**config.mk**
```make
export PLATFORM = ihp-sg13g2
export DESIGN_NAME = bin_to_bcd_seq
export DESIGN_NICKNAME = d
export VERILOG_FILES = /design/src/rtl/bin_to_bcd_seq.sv
export SDC_FILE = /design/constraint.sdc
export NUM_CORES = 1
export LEC_CHECK = 0
export BUFFER_PORTS_ARGS = -buffer_cell sg13g2_buf_2
export CORE_ASPECT_RATIO = 1.4
export CORE_MARGIN = 22
export CORE_UTILIZATION = 50
export DETAILED_ROUTE_END_ITERATION = 6
export GPL_TIMING_DRIVEN = 1
export HOLD_SLACK_MARGIN = 0.02
export PLACE_DENSITY = 0.74
export RECOVER_POWER = 25
export SLEW_MARGIN = 20
export SYNTH_ARGS = -nofsm -noshare
export SYNTH_HDL_FRONTEND = slang
export SYNTH_SLANG_ARGS = --single-unit
export TNS_END_PERCENT = 30
```
**constraint.sdc**
```tcl
create_clock -name Clk -period 1.24 [get_ports Clk]
set_clock_uncertainty 0.05 [all_clocks]
set_input_delay 0 -clock Clk [delete_from_list [all_inputs] [get_ports Clk]]
set_output_delay 0 -clock Clk [all_outputs]
set_load 0.01 [all_outputs]
```
**src/rtl/bin_to_bcd_seq.sv**
```systemverilog
// ---------------------------------------------------------------------------
// bin_to_bcd_seq
//
// Sequential binary-to-BCD converter using shift-add-3 (double dabble).
// It handles one input bit per clock. The block sits in front of the 7-segment
// encoder and LED multiplexer. It turns a binary count into NDIG packed BCD
// digits and a leading-zero blank mask, so the display shows a decimal value.
//
// Parameters
//   BIN_W      width of the binary input (27 bits covers 0..99,999,999)
//   NDIG       number of BCD digits produced (1..9)
//
// Ports
//   Clk        system clock; all state changes on the rising edge
//   Rst        synchronous, active-high reset
//   start      conversion request; sampled only while the block is idle
//   bin_in     binary value; captured on the edge that accepts start
//   busy       high while a conversion is in flight (CONV and FIN)
//   done       one-cycle pulse; bcd_out/lz_mask/ovf are valid from this cycle
//   ovf        the last result exceeded 10^NDIG-1
//   bcd_out    digit i in [4i+3:4i]; digit 0 is least significant
//   lz_mask    bit i set: digit i is a leading zero (the display blanks it)
//   state_dbg  current FSM state (0 IDLE, 1 CONV, 2 FIN), for observation
//
// Handshake: a request is accepted on a rising edge where start=1, the FSM is
// IDLE and done=0. The busy=0 / done=0 pair acts as "ready" and start acts as
// "valid". bin_in needs to be stable only on that edge. A start seen during
// busy or during the done cycle is dropped and not queued. A start held high
// begins a new conversion every time the block becomes ready again.
// ---------------------------------------------------------------------------
module bin_to_bcd_seq #(
    parameter int BIN_W = 27,
    parameter int NDIG  = 8
) (
    input  logic                Clk,
    input  logic                Rst,
    input  logic                start,
    input  logic [BIN_W-1:0]    bin_in,
    output logic                busy,
    output logic                done,
    output logic                ovf,
    output logic [4*NDIG-1:0]   bcd_out,
    output logic [NDIG-1:0]     lz_mask,
    output logic [1:0]          state_dbg
);

    typedef enum logic [1:0] {
        ST_IDLE = 2'd0,
        ST_CONV = 2'd1,
        ST_FIN  = 2'd2
    } state_t;

    localparam int DIG_W = 4 * NDIG;
    localparam int CNT_W = $clog2(BIN_W + 1);

    localparam logic [CNT_W-1:0] CNT_LAST = CNT_W'(BIN_W - 1);

    // In the reset mask only digit 0 is shown, so the display reads "0".
    localparam logic [NDIG-1:0] LZ_RST = {NDIG{1'b1}} << 1;

    // Largest value that fits in NDIG decimal digits, i.e. 10^NDIG - 1.
    function automatic logic [63:0] max_decimal(input int ndig);
        logic [63:0] p;
        p = 64'd1;
        for (int i = 0; i < ndig; i++) begin
            p = p * 64'd10;
        end
        return p - 64'd1;
    endfunction

    localparam logic [63:0] MAX_DEC = max_decimal(NDIG);

    // If every BIN_W-bit value fits in NDIG digits, the range compare below
    // folds to a constant 0 and no comparator is built.
    localparam bit OVF_POSSIBLE = (BIN_W >= 64) ||
                                  (((64'd1 << BIN_W) - 64'd1) > MAX_DEC);

    state_t              state;
    logic [BIN_W-1:0]    shift_q;
    logic [DIG_W-1:0]    dig_q;
    logic [CNT_W-1:0]    cnt_q;
    logic                ovf_pend;

    logic                over_range;
    logic [DIG_W-1:0]    dig_adj;
    logic [DIG_W-1:0]    dig_shift;
    logic [NDIG-1:0]     lz_calc;
    logic                all_zero;

    assign state_dbg  = state;
    assign over_range = OVF_POSSIBLE && (64'(bin_in) > MAX_DEC);

    // Add-3 correction. Any digit of 5 or more gets +3 before the shift, so
    // that after doubling it carries cleanly into the next digit up.
    always_comb begin
        dig_adj = dig_q;
        for (int i = 0; i < NDIG; i++) begin
            if (dig_q[4*i +: 4] >= 4'd5) begin
                dig_adj[4*i +: 4] = dig_q[4*i +: 4] + 4'd3;
            end
        end
    end

    // Shift the corrected digits left by one bit. The next binary MSB enters
    // at the bottom of digit 0.
    assign dig_shift = {dig_adj[DIG_W-2:0], shift_q[BIN_W-1]};

    // Digit i (i >= 1) is a leading zero when it and every digit above it
    // are zero. Digit 0 is always shown.
    always_comb begin
        lz_calc  = '0;
        all_zero = 1'b1;
        for (int i = NDIG - 1; i >= 1; i--) begin
            all_zero   = all_zero && (dig_q[4*i +: 4] == 4'd0);
            lz_calc[i] = all_zero;
        end
    end

    always_ff @(posedge Clk) begin
        if (Rst) begin
            state    <= ST_IDLE;
            busy     <= 1'b0;
            done     <= 1'b0;
            ovf      <= 1'b0;
            bcd_out  <= '0;
            lz_mask  <= LZ_RST;
            shift_q  <= '0;
            dig_q    <= '0;
            cnt_q    <= '0;
            ovf_pend <= 1'b0;
        end else begin
            done <= 1'b0;
            case (state)
                ST_IDLE: begin
                    // Blocking start during the done cycle puts one idle cycle
                    // between results when start is held high.
                    if (start && !done) begin
                        shift_q <= bin_in;
                        dig_q   <= '0;
                        cnt_q   <= '0;
                        busy    <= 1'b1;
                        if (over_range) begin
                            ovf_pend <= 1'b1;
                            state    <= ST_FIN;
                        end else begin
                            ovf_pend <= 1'b0;
                            state    <= ST_CONV;
                        end
                    end
                end

                ST_CONV: begin
                    dig_q   <= dig_shift;
                    shift_q <= shift_q << 1;
                    cnt_q   <= cnt_q + CNT_W'(1);
                    if (cnt_q == CNT_LAST) begin
                        state <= ST_FIN;
                    end
                end

                ST_FIN: begin
                    done  <= 1'b1;
                    busy  <= 1'b0;
                    state <= ST_IDLE;
                    if (ovf_pend) begin
                        ovf     <= 1'b1;
                        bcd_out <= {DIG_W{1'b1}};
                        lz_mask <= '0;
                    end else begin
                        ovf     <= 1'b0;
                        bcd_out <= dig_q;
                        lz_mask <= lz_calc;
                    end
                end

                default: begin
                    state <= ST_IDLE;
                    busy  <= 1'b0;
                end
            endcase
        end
    end

    // Only values <= 10^NDIG-1 reach CONV. A partial value never exceeds the
    // final one, so the top digit never carries out of the digit register.
    top_digit_no_carry: assert property (
        @(posedge Clk) disable iff (Rst)
        (state == ST_CONV) |-> !dig_adj[DIG_W-1]
    );

endmodule

```
# Word level (Yosys, flattened, before mapping)
# Index checks and enable logic that the tools add are counted.
dict set report op_classes {
  n_addsub 9
  mul 0
  div_mod_pow 0
  n_lt_le_gt_ge 9
  eq_ne 5
  shifts 0
  mux 25
  bitwise 1
  n_reduce_logical 21
}
# op n
set op_table {}
lappend op_table {{$mux 32} 2}
lappend op_table {{$pmux 32 s2} 1}
lappend op_table {{$pmux 27 s2} 1}
lappend op_table {{$ge 4x3->1 const B} 8}
lappend op_table {{$add 4x2->4 const B} 7}
lappend op_table {{$logic_not 4->1} 7}
lappend op_table {{$mux 4} 7}
lappend op_table {{$gt 27x27->1 const B} 1}
lappend op_table {{$mux 27} 1}
lappend op_table {{$pmux 5 s2} 1}
lappend op_table {{$mux 8} 1}
lappend op_table {{$reduce_and 2->1} 4}
lappend op_table {{$logic_and 1x1->1} 7}
lappend op_table {{$mux 2} 3}
lappend op_table {{$add 5x1->5 const B} 1}
lappend op_table {{$eq 5x5->1 const B} 1}
lappend op_table {{$mux 5} 1}
lappend op_table {{$mux 1} 4}
lappend op_table {{$ne 2x2->1 const B} 2}
lappend op_table {{$pmux 2 s2} 1}
lappend op_table {{$add 3x2->3 const B} 1}
lappend op_table {{$mux 3} 1}
lappend op_table {{$eq 2x1->1 const B} 1}
lappend op_table {{$eq 2x2->1 const B} 1}
lappend op_table {{5 further kinds} 5}
dict set report word_totals {
  reg_bits 110
  latchBits 0
  ramBits 0
  romBits 0
  in_bits 30
  output_inout_bits 45
  word_cells 80
  memories 0
}

# Logic depth before layout (Yosys ltp)
# Gate-level depths: netlist (run 1).
dict set report logic_depth {
  depth_word 8
  depth_mapped 7
  mapped_depth_nobuf 4
}

# Worst setup path before layout (run 1)
# No wires, ideal clock.
dict set report synth_timing {
  path_type {register to register}
  from {register dig_q[30]}
  to {register lz_mask[3]}
  arrival_time_ps 838
  t_required_ps 1059
  path_slack_ps 221
  stages_incl_launch_ff 7
  path_buffers 2
  period_less_slack_ps 1019
  path_cell_list {dfrbpq_1 buf_16 nor3_2 and4_1 nand4_1 buf_4 o21ai_1}
}
dict set report synth_via {
  elab_chain_cells 6
}
# element line
set synth_lines {}
lappend synth_lines {{from (decl)} 80} ;# logic [DIG_W-1:0] dig_q;
lappend synth_lines {{from (signal assigned)} 153} ;# dig_q <= dig_shift;
lappend synth_lines {{$logic_not 4->1} 114} ;# all_zero = all_zero && (dig_q[4*i +: 4] == 4'd0);
lappend synth_lines {{$logic_and 1x1->1 (4 in series)} 114}
lappend synth_lines {{$mux 8} 165} ;# if (ovf_pend) begin
lappend synth_lines {{to (signal assigned)} 172} ;# lz_mask <= lz_calc;
lappend synth_lines {{to (decl)} 43} ;# output logic [NDIG-1:0] lz_mask,
# No other way between the ends.
# A chain may end at the register's enable or synchronous reset.

# Final worst setup path (run 1)
dict set report layout_timing {
  from {input port bin_in[14]}
  to {register state[1], in the netlist state_dbg[1]}
}
dict set report layout_via {
  elab_chain_cells 4
}
# element line
set layout_lines {}
lappend layout_lines {{from (decl)} 38} ;# input logic [BIN_W-1:0] bin_in,
lappend layout_lines {{$gt 27x27->1} 91} ;# assign over_range = OVF_POSSIBLE && (64'(bin_in) > MAX_DEC);
lappend layout_lines {{$mux 2} 142} ;# if (over_range) begin
lappend layout_lines {{$mux 2} 137} ;# if (start && !done) begin
lappend layout_lines {{$pmux 2 s2} 133} ;# case (state)
lappend layout_lines {{to (signal assigned)} 144} ;# state <= ST_FIN;
lappend layout_lines {{to (signal assigned)} 147} ;# state <= ST_CONV;
lappend layout_lines {{to (signal assigned)} 157} ;# state <= ST_FIN;
lappend layout_lines {{to (decl)} 78} ;# state_t state;
# No other way between the ends. The select of a mux whose other input is x is not followed.

==> load_flow_metrics.sql, run 1 <==
INSERT INTO impl_metrics (metric_group, metric, value, unit) VALUES
('grt', 'global_route_wire_length_before_repair', '31320', 'µm'),
('yosys', 'yosys.area.top_type', 'sg13g2_dfrbpq_1', ''),
('yosys', 'synthCells', '628', ''),
('route', 'drt_drc_violations_left', '0', ''),
('outcome', 'outcome', 'finished, violations left', ''),
('final_layout', 'final_core_util', '0.6415', ''),
('yosys', 'post_synth_main_area_contributors', 'sg13g2_dfrbpq_1 (52%), sg13g2_nor3_1 (9.2%), sg13g2_nor2_1 (8.3%), sg13g2_mux2_1 (6.0%), sg13g2_o21ai_1 (2.6%)', ''),
('floorplan', 'design.die.area', '0.03552', 'mm²'),
('timing', 'timing.final.crit_period', '1144', 'ps'),
('final_layout', 'final.fill_count', '1028', ''),
('route', 'routed_via_density', '5.646', ''),
('placed_design', 'place.gp.congestion', '0.5389', ''),
('yosys', 'synth-seq-area-share', '0.5152', ''),
('timing', 'max_slew_violation_count', '0', ''),
('final_layout', 'area_delta_synth_final', '25.00', '%'),
('route', 'detailed_route_via_count', '4867', ''),
('grt', 'gr-usage-all-layers', '0.07560', ''),
('route', 'drt-pass1-iter-count', '4', ''),
('final_layout', 'diodes', '0', ''),
('clock_tree', 'cts_root_buf', 'sg13g2_buf_8', ''),
('clock_tree', 'worstSkewPairLatency', '300', 'ps'),
('grt', 'grt.overflow.total', '0', ''),
('pwr', 'ir_drop', '14.67', 'mV'),
('timing', 'max_freq', '0.8741', 'GHz'),
('yosys', 'synth_warnings', '1', ''),
('timing', 'total_setup_violations_reported_at_the_end_of_the_flow', '0', ''),
('clock_tree', 'clock_tree.buffer_depth', '2', ''),
('pwr', 'power_per_cell_area', '706.1', 'mW/mm²'),
('route', 'metal3WireLength', '7698', 'µm'),
('final_layout', 'final_net_count', '891', ''),
('grt', 'first_global_vias', '4921', ''),
('route', 'wire_length_per_cell', '22.37', 'µm'),
('floorplan', 'design.core.area', '0.02020', 'mm²'),
('hold_path', 'hold_path_class', 'primary input to flop', ''),
('setup_path', 'cp.arrival', '1240', 'ps'),
('final_layout', 'fin_area', '0.01296', 'mm²'),
('floorplan', 'num_rows', '44', ''),
('setup_path', 'critical_path.max_fanout', '2', ''),
('final_layout', 'drive_above_1_share', '0.1044', ''),
('clock_tree', 'clock_buffers_created_by_tritoncts', '17', ''),
('floorplan', 'die_h', '214.4', 'µm'),
('placed_design', 'port_buffers', '73', ''),
('setup_path', 'timing.setup.critical_path_class', 'primary input to flop', ''),
('timing', 'tightestPinTransition', '261.2', 'ps'),
('timing', 'hold_slack', '236.3', 'ps'),
('grt', 'maximum_number_of_pins_on_one_net_before_global_route_repair', '17', ''),
('timing', 'final_hold_viol_count', '0', ''),
('yosys', 'mappedNetlistArea', '0.01037', 'mm²'),
('timing', 'drv_fanout', '1', ''),
('clock_tree', 'clock_tree_from_tritoncts', 'built', ''),
('yosys', 'yosysTopAreaCellShare', '0.5152', ''),
('placed_design', 'dp_hpwl', '14660', 'µm'),
('placed_design', 'placed_area', '0.01174', 'mm²'),
('yosys', 'syn_area_per_cell', '16.51', 'µm²'),
('grt', 'grt_antenna_before_repair', '0', ''),
('timing', 'total_neg_setup_slack', '0', 'ps'),
('floorplan', 'inserted_tap_cell_count', '0', ''),
('run', 'cap_viol_max_count', '0', ''),
('yosys', 'most_common_cell_in_the_netlist', 'sg13g2_nor2_1', ''),
('clock_tree', 'cts_num_sinks', '109', ''),
('clock_tree', 'cts.reportedPaths.clkPinSlew', '30', 'ps'),
('outcome', 'failed_checks', 'fanout limit', ''),
('setup_path', 'setup.worst_path.start_class', 'primary input', ''),
('timing', 'slew_headroom', '0.8958', ''),
('setup_path', 'cp_data_required_time', '1340', 'ps'),
('timing', 'unrepaired_setup_endpoints_after_global_routing', 'no', ''),
('timing', 'finalCritPeriodShare', '0.9226', ''),
('yosys', 'yosys.cell_types.count', '33', ''),
('pwr', 'static-leakage-power', '529.0', 'nW'),
('setup_path', 'end_kind', 'flop', ''),
('yosys', 'yosys_most_used_dff', 'sg13g2_dfrbpq_1', ''),
('route', 'initial_drc_count', '260', ''),
('route', 'wl_metal4', '666', 'µm'),
('route', 'finalWirelength', '19280', 'µm'),
('yosys', 'synth_top_cells_by_count', 'sg13g2_nor2_1 (118), sg13g2_dfrbpq_1 (109), sg13g2_nor3_1 (105)', ''),
('floorplan', 'start_util', '0.5132', ''),
('route', 'antenna_left', '0', ''),
('clock_tree', 'cts_max_level', '4', ''),
('route', 'drt-metal2-wl', '10920', 'µm'),
('floorplan', 'io-pin-count', '75', ''),
('floorplan', 'chipWidth', '165.7', 'µm'),
('yosys', 'synth-seq-cells', '109', '');
[cell type report]
type	instances	area (µm²)	share of cell area
flip-flops and latches	109	5342	0.4123
multi-input cells	439	4269	0.3295
repair buffers	175	1733	0.1337
tie cells	110	798.3	0.06162
clock buffers	17	749.3	0.05784
inverters	9	48.99	0.003781
clock inverters	3	16.33	0.001260
[what timing repair did]
item | in CTS | in global routing
setup buffers | 0 | 0
gates cloned | 0 | 0
pin swaps | 0 | 2
gates resized for setup | 1 | 8
hold buffers | 30 | 0
setup endpoints to repair | 1 | 39
hold endpoints to repair | 31 | 0
[registers in the layout, summed over array words and instances (netlist names)]
signal     flops
bcd_out       32
busy           1
cnt_q          5
dig_q         32
done           1
lz_mask        7
ovf            1
ovf_pend       1
shift_q       27
state_dbg      2
[critical path: stages]
cell and delay [ps]:
sg13g2_dlygate4sd3_1 360, sg13g2_buf_2 90, sg13g2_nand4_1 180, sg13g2_a221oi_1 290, sg13g2_o21ai_1 140, sg13g2_a221oi_1 180
[cells in the final DEF (no fill, tap or decap), types with 2 or more instances in the layout]
cell type and n:
sg13g2_nor2_1 118, sg13g2_tiehi 109, sg13g2_dfrbpq_1 108, sg13g2_nor3_1 104, sg13g2_buf_1 87, sg13g2_buf_2 49, sg13g2_mux2_1 34, sg13g2_o21ai_1 30
sg13g2_dlygate4sd3_1 30, sg13g2_a21oi_1 28, sg13g2_nand2_1 24, sg13g2_a22oi_1 20, sg13g2_buf_16 16, sg13g2_a21o_1 15, sg13g2_inv_1 12, sg13g2_nand3_1 12
sg13g2_nor2_2 8, sg13g2_xnor2_1 7, sg13g2_nand2b_1 7, sg13g2_or2_1 5, sg13g2_buf_8 5, sg13g2_buf_4 5, sg13g2_and2_1 4, sg13g2_nand4_1 4
sg13g2_nand3b_1 3, sg13g2_nor4_1 3, sg13g2_a221oi_1 3, sg13g2_nor3_2 2, sg13g2_or3_1 2
[path summary, 6_finish.rpt]
path                                              from  cells past startpoint                         to  slack, ps
worst max-delay path                        bin_in[14]                      6  state_dbg[1]$_SDFFE_PP0P_        100
worst min-delay path                         bin_in[0]                      4    shift_q[0]$_SDFFE_PP0P_        240
worst max register to register  dig_q[28]$_SDFFE_PP0P_                      5    lz_mask[4]$_SDFFE_PP1P_        100
worst min register to register       busy$_SDFFE_PP0P_                      2          busy$_SDFFE_PP0P_        260
[stage by stage]
step | instances | worst slack (ps) | total power (W)
after floorplan | 736 | 220.9 | 0.005860
after CTS | 862 | 30.43 | 0.009191
after detailed placement | 812 | 2.003 | 0.006195
final | 862 | 96.02 | 0.009148
after global routing | 862 | 0.5592 | 0.009453
after global placement | 812 | 74.64 | 0.006155
[per-layer routing]
metal	track usage	vias to the layer above	part of all wire
Metal2	0.2110	2155	0.57
Metal3	0.1053	126	0.40
Metal1	-	2586	-
Metal4	0.0006491	0	0.035
Metal5	0	-	0
[cell families after synthesis]
kind of cell              synth area share
AOI/OAI and AO/OA                  0.09551
xor gates and xnor gates          0.009803
buffers and inverters              0.07282
DFF                                 0.5152
muxes                              0.06144
other                             0.001400
and+or+nand+nor                     0.2438
[where the power goes]
part	switching, W	internal (W)
registers	0.0000902	0.00505
logic	0.000580	0.000492
clock network	0.00100	0.00194
total	0.00167	0.00748
(Power assumes the default switching activity.)
==> run 2, diff against run 1 <==
Settings changed: REMOVE_ABC_BUFFERS set to 1.
==> run 2 against run 1 <==
Net effect:
- the flow still finishes with violations (fanout limit)
- first-iteration DRC count is 8.1% lower
- sequential share of layout area is 0.12 points higher
- via count is 0.41% higher
- core utilization is 0.21 points lower
- critical path depth stayed put
- register-to-register slack hardly changed
- largest cell class unchanged
==> load_flow_metrics.sql, run 2 (synthesis gave the netlist of run 1 again) <==
INSERT INTO impl_metrics (metric_group, metric, value, unit) VALUES
('final_layout', 'reg.largest.list', 'bcd_out x32, dig_q x32, shift_q x27', ''),
('outcome', 'outcome', 'finished, violations left', ''),
('route', 'routed_via_density', '5.676', ''),
('route', 'drt_drc_violations_left', '0', ''),
('pwr', 'static-leakage-power', '537.5', 'nW'),
('route', 'finalWirelength', '19340', 'µm'),
('final_layout', 'layout.area.seq', '0.005340', 'mm²'),
('final_layout', 'area_delta_synth_final', '24.59', '%'),
('floorplan', 'num_rows', '44', ''),
('route', 'wire_length_per_cell', '22.46', 'µm'),
('timing', 'tightestPinTransition', '263.1', 'ps'),
('floorplan', 'inserted_tap_cell_count', '0', ''),
('placed_design', 'placed_instances', '812', ''),
('timing', 'final_hold_viol_count', '0', ''),
('final_layout', 'layout_common_cells', 'sg13g2_nor2_1 (118), sg13g2_dfrbpq_1 (109), sg13g2_tiehi (109)', ''),
('final_layout', 'fin_cells', '861', ''),
('setup_path', 'cp.arrival', '1270', 'ps'),
('final_layout', 'layout_commonest_cell', 'sg13g2_nor2_1', ''),
('timing', 'hold_slack', '224.8', 'ps'),
('clock_tree', 'clock_tree_from_tritoncts', 'built', ''),
('clock_tree', 'cts_setup_buffers', '0', ''),
('grt', 'first_global_vias', '4937', ''),
('setup_path', 'cp_data_required_time', '1360', 'ps'),
('clock_tree', 'clock_tree.buffer_depth', '2', ''),
('timing', 'max_slew_violation_count', '0', ''),
('final_layout', 'diodes', '0', ''),
('floorplan', 'chipWidth', '165.7', 'µm'),
('final_layout', 'fin_area', '0.01291', 'mm²'),
('pwr', 'power_per_cell_area', '705.0', 'mW/mm²'),
('timing', 'total_setup_violations_reported_at_the_end_of_the_flow', '0', ''),
('timing', 'unrepaired_setup_endpoints_after_global_routing', 'yes', ''),
('timing', 'finalCritPeriodShare', '0.9336', ''),
('pwr', 'report.power.total', '0.009105', 'W'),
('clock_tree', 'cts_max_level', '4', ''),
('final_layout', 'final.fill_count', '995', ''),
('floorplan', 'design.die.area', '0.03552', 'mm²'),
('final_layout', 'multiInputGateArea', '0.004257', 'mm²'),
('grt', 'maximum_number_of_pins_on_one_net_before_global_route_repair', '17', ''),
('floorplan', 'start_util', '0.5132', ''),
('final_layout', 'drive_above_1_share', '0.09756', ''),
('timing', 'drv_fanout', '1', ''),
('grt', 'gr-usage-all-layers', '0.07582', ''),
('run', 'cap_viol_max_count', '0', ''),
('setup_path', 'setup.reg_to_reg.worst_slack', '80', 'ps'),
('hold_path', 'hold_path_class', 'primary input to flop', ''),
('route', 'drt-pass1-iter-count', '4', ''),
('floorplan', 'io-pin-count', '75', ''),
('timing', 'max_freq', '0.8638', 'GHz'),
('setup_path', 'timing.setup.critical_path_class', 'flop to flop', ''),
('floorplan', 'design.core.area', '0.02020', 'mm²'),
('setup_path', 'end_kind', 'flop', ''),
('clock_tree', 'worstSkewPairLatency', '300', 'ps'),
('timing', 'timing.final.crit_period', '1158', 'ps'),
('clock_tree', 'cts_root_buf', 'sg13g2_buf_8', ''),
('route', 'antenna_left', '0', ''),
('placed_design', 'port_buffers', '73', ''),
('timing', 'slew_headroom', '0.8951', ''),
('grt', 'grt_antenna_before_repair', '0', ''),
('clock_tree', 'cts_num_sinks', '109', ''),
('clock_tree', 'postCtsResizedCells', '0', ''),
('route', 'detailed_route_via_count', '4887', ''),
('final_layout', 'final_net_count', '890', ''),
('grt', 'grt.overflow.total', '0', ''),
('grt', 'global_route_wire_length_before_repair', '31450', 'µm'),
('final_layout', 'final_core_util', '0.6394', ''),
('placed_design', 'dp_hpwl', '14770', 'µm'),
('outcome', 'failed_checks', 'fanout limit', ''),
('placed_design', 'place.gp.congestion', '0.5253', ''),
('clock_tree', 'clock_buffers_created_by_tritoncts', '17', ''),
('pwr', 'ir_drop', '11.53', 'mV'),
('floorplan', 'die_h', '214.4', 'µm'),
('route', 'initial_drc_count', '239', ''),
('placed_design', 'placed_area', '0.01174', 'mm²'),
('clock_tree', 'cts.reportedPaths.clkPinSlew', '30', 'ps'),
('setup_path', 'setup.worst_path.start_class', 'flop', ''),
('setup_path', 'critical_path.max_fanout', '8', '');
==> run 2: worst paths after layout <==
check | startpoint | end | cells past startpoint
setup / recovery | state_dbg[1]$_SDFFE_PP0P_ | dig_q[23]$_SDFFE_PP0P_ | 6
hold / removal | bin_in[0] | shift_q[0]$_SDFFE_PP0P_ | 4
setup reg to reg | state_dbg[1]$_SDFFE_PP0P_ | dig_q[23]$_SDFFE_PP0P_ | 6
hold reg to reg | busy$_SDFFE_PP0P_ | busy$_SDFFE_PP0P_ | 2
==> run 2: per-stage QoR <==
| step | worst slack, ps | TNS, ps |
|---|---|---|
| 6_report | 82.37 | 0 |
| 2_1_floorplan | -515.7 | -35210 |
| 3_3_place_gp | 126.2 | 0 |
| 5_1_grt | -5.696 | -6.303 |
| 3_5_place_dp | 90.96 | 0 |
| 4_1_cts | 80.02 | 0 |
==> run 2: power by group <==
part           switching [W]  internal [W]
Combinational       0.000572      0.000477
Clock               0.000982       0.00194
Sequential         0.0000897       0.00505
Total                0.00164       0.00746
==> run 2: what timing repair did <==
item	CTS	global route
hold endpoints to repair	34	0
hold buffers	29	0
setup endpoints to repair	0	2
==> run 2: metal layers <==
metal	part of all wire	wire length [µm]	track usage
Metal4	0.032	615	0.001947
Metal5	0	0	0
Metal3	0.39	7528	0.1033
Metal2	0.58	11200	0.2134
==> run 2: cell type report <==
| type | instances | area share |
|---|---|---|
| Clock buffer | 17 | 0.05802 |
| Clock inverter | 3 | 0.001264 |
| Inverter | 9 | 0.003793 |
| Multi-Input combinational cell | 439 | 0.3296 |
| Sequential cell | 109 | 0.4135 |
| Tie cell | 110 | 0.06182 |
| Timing Repair Buffer | 174 | 0.1321 |
==> run 2: worst max-delay path, stage by stage (launching register included) <==
cell,delay [ps]
sg13g2_dfrbpq_1,200
sg13g2_buf_1,160
sg13g2_a21o_1,160
sg13g2_buf_8,100
sg13g2_buf_1,170
sg13g2_o21ai_1,110
sg13g2_a21oi_1,80
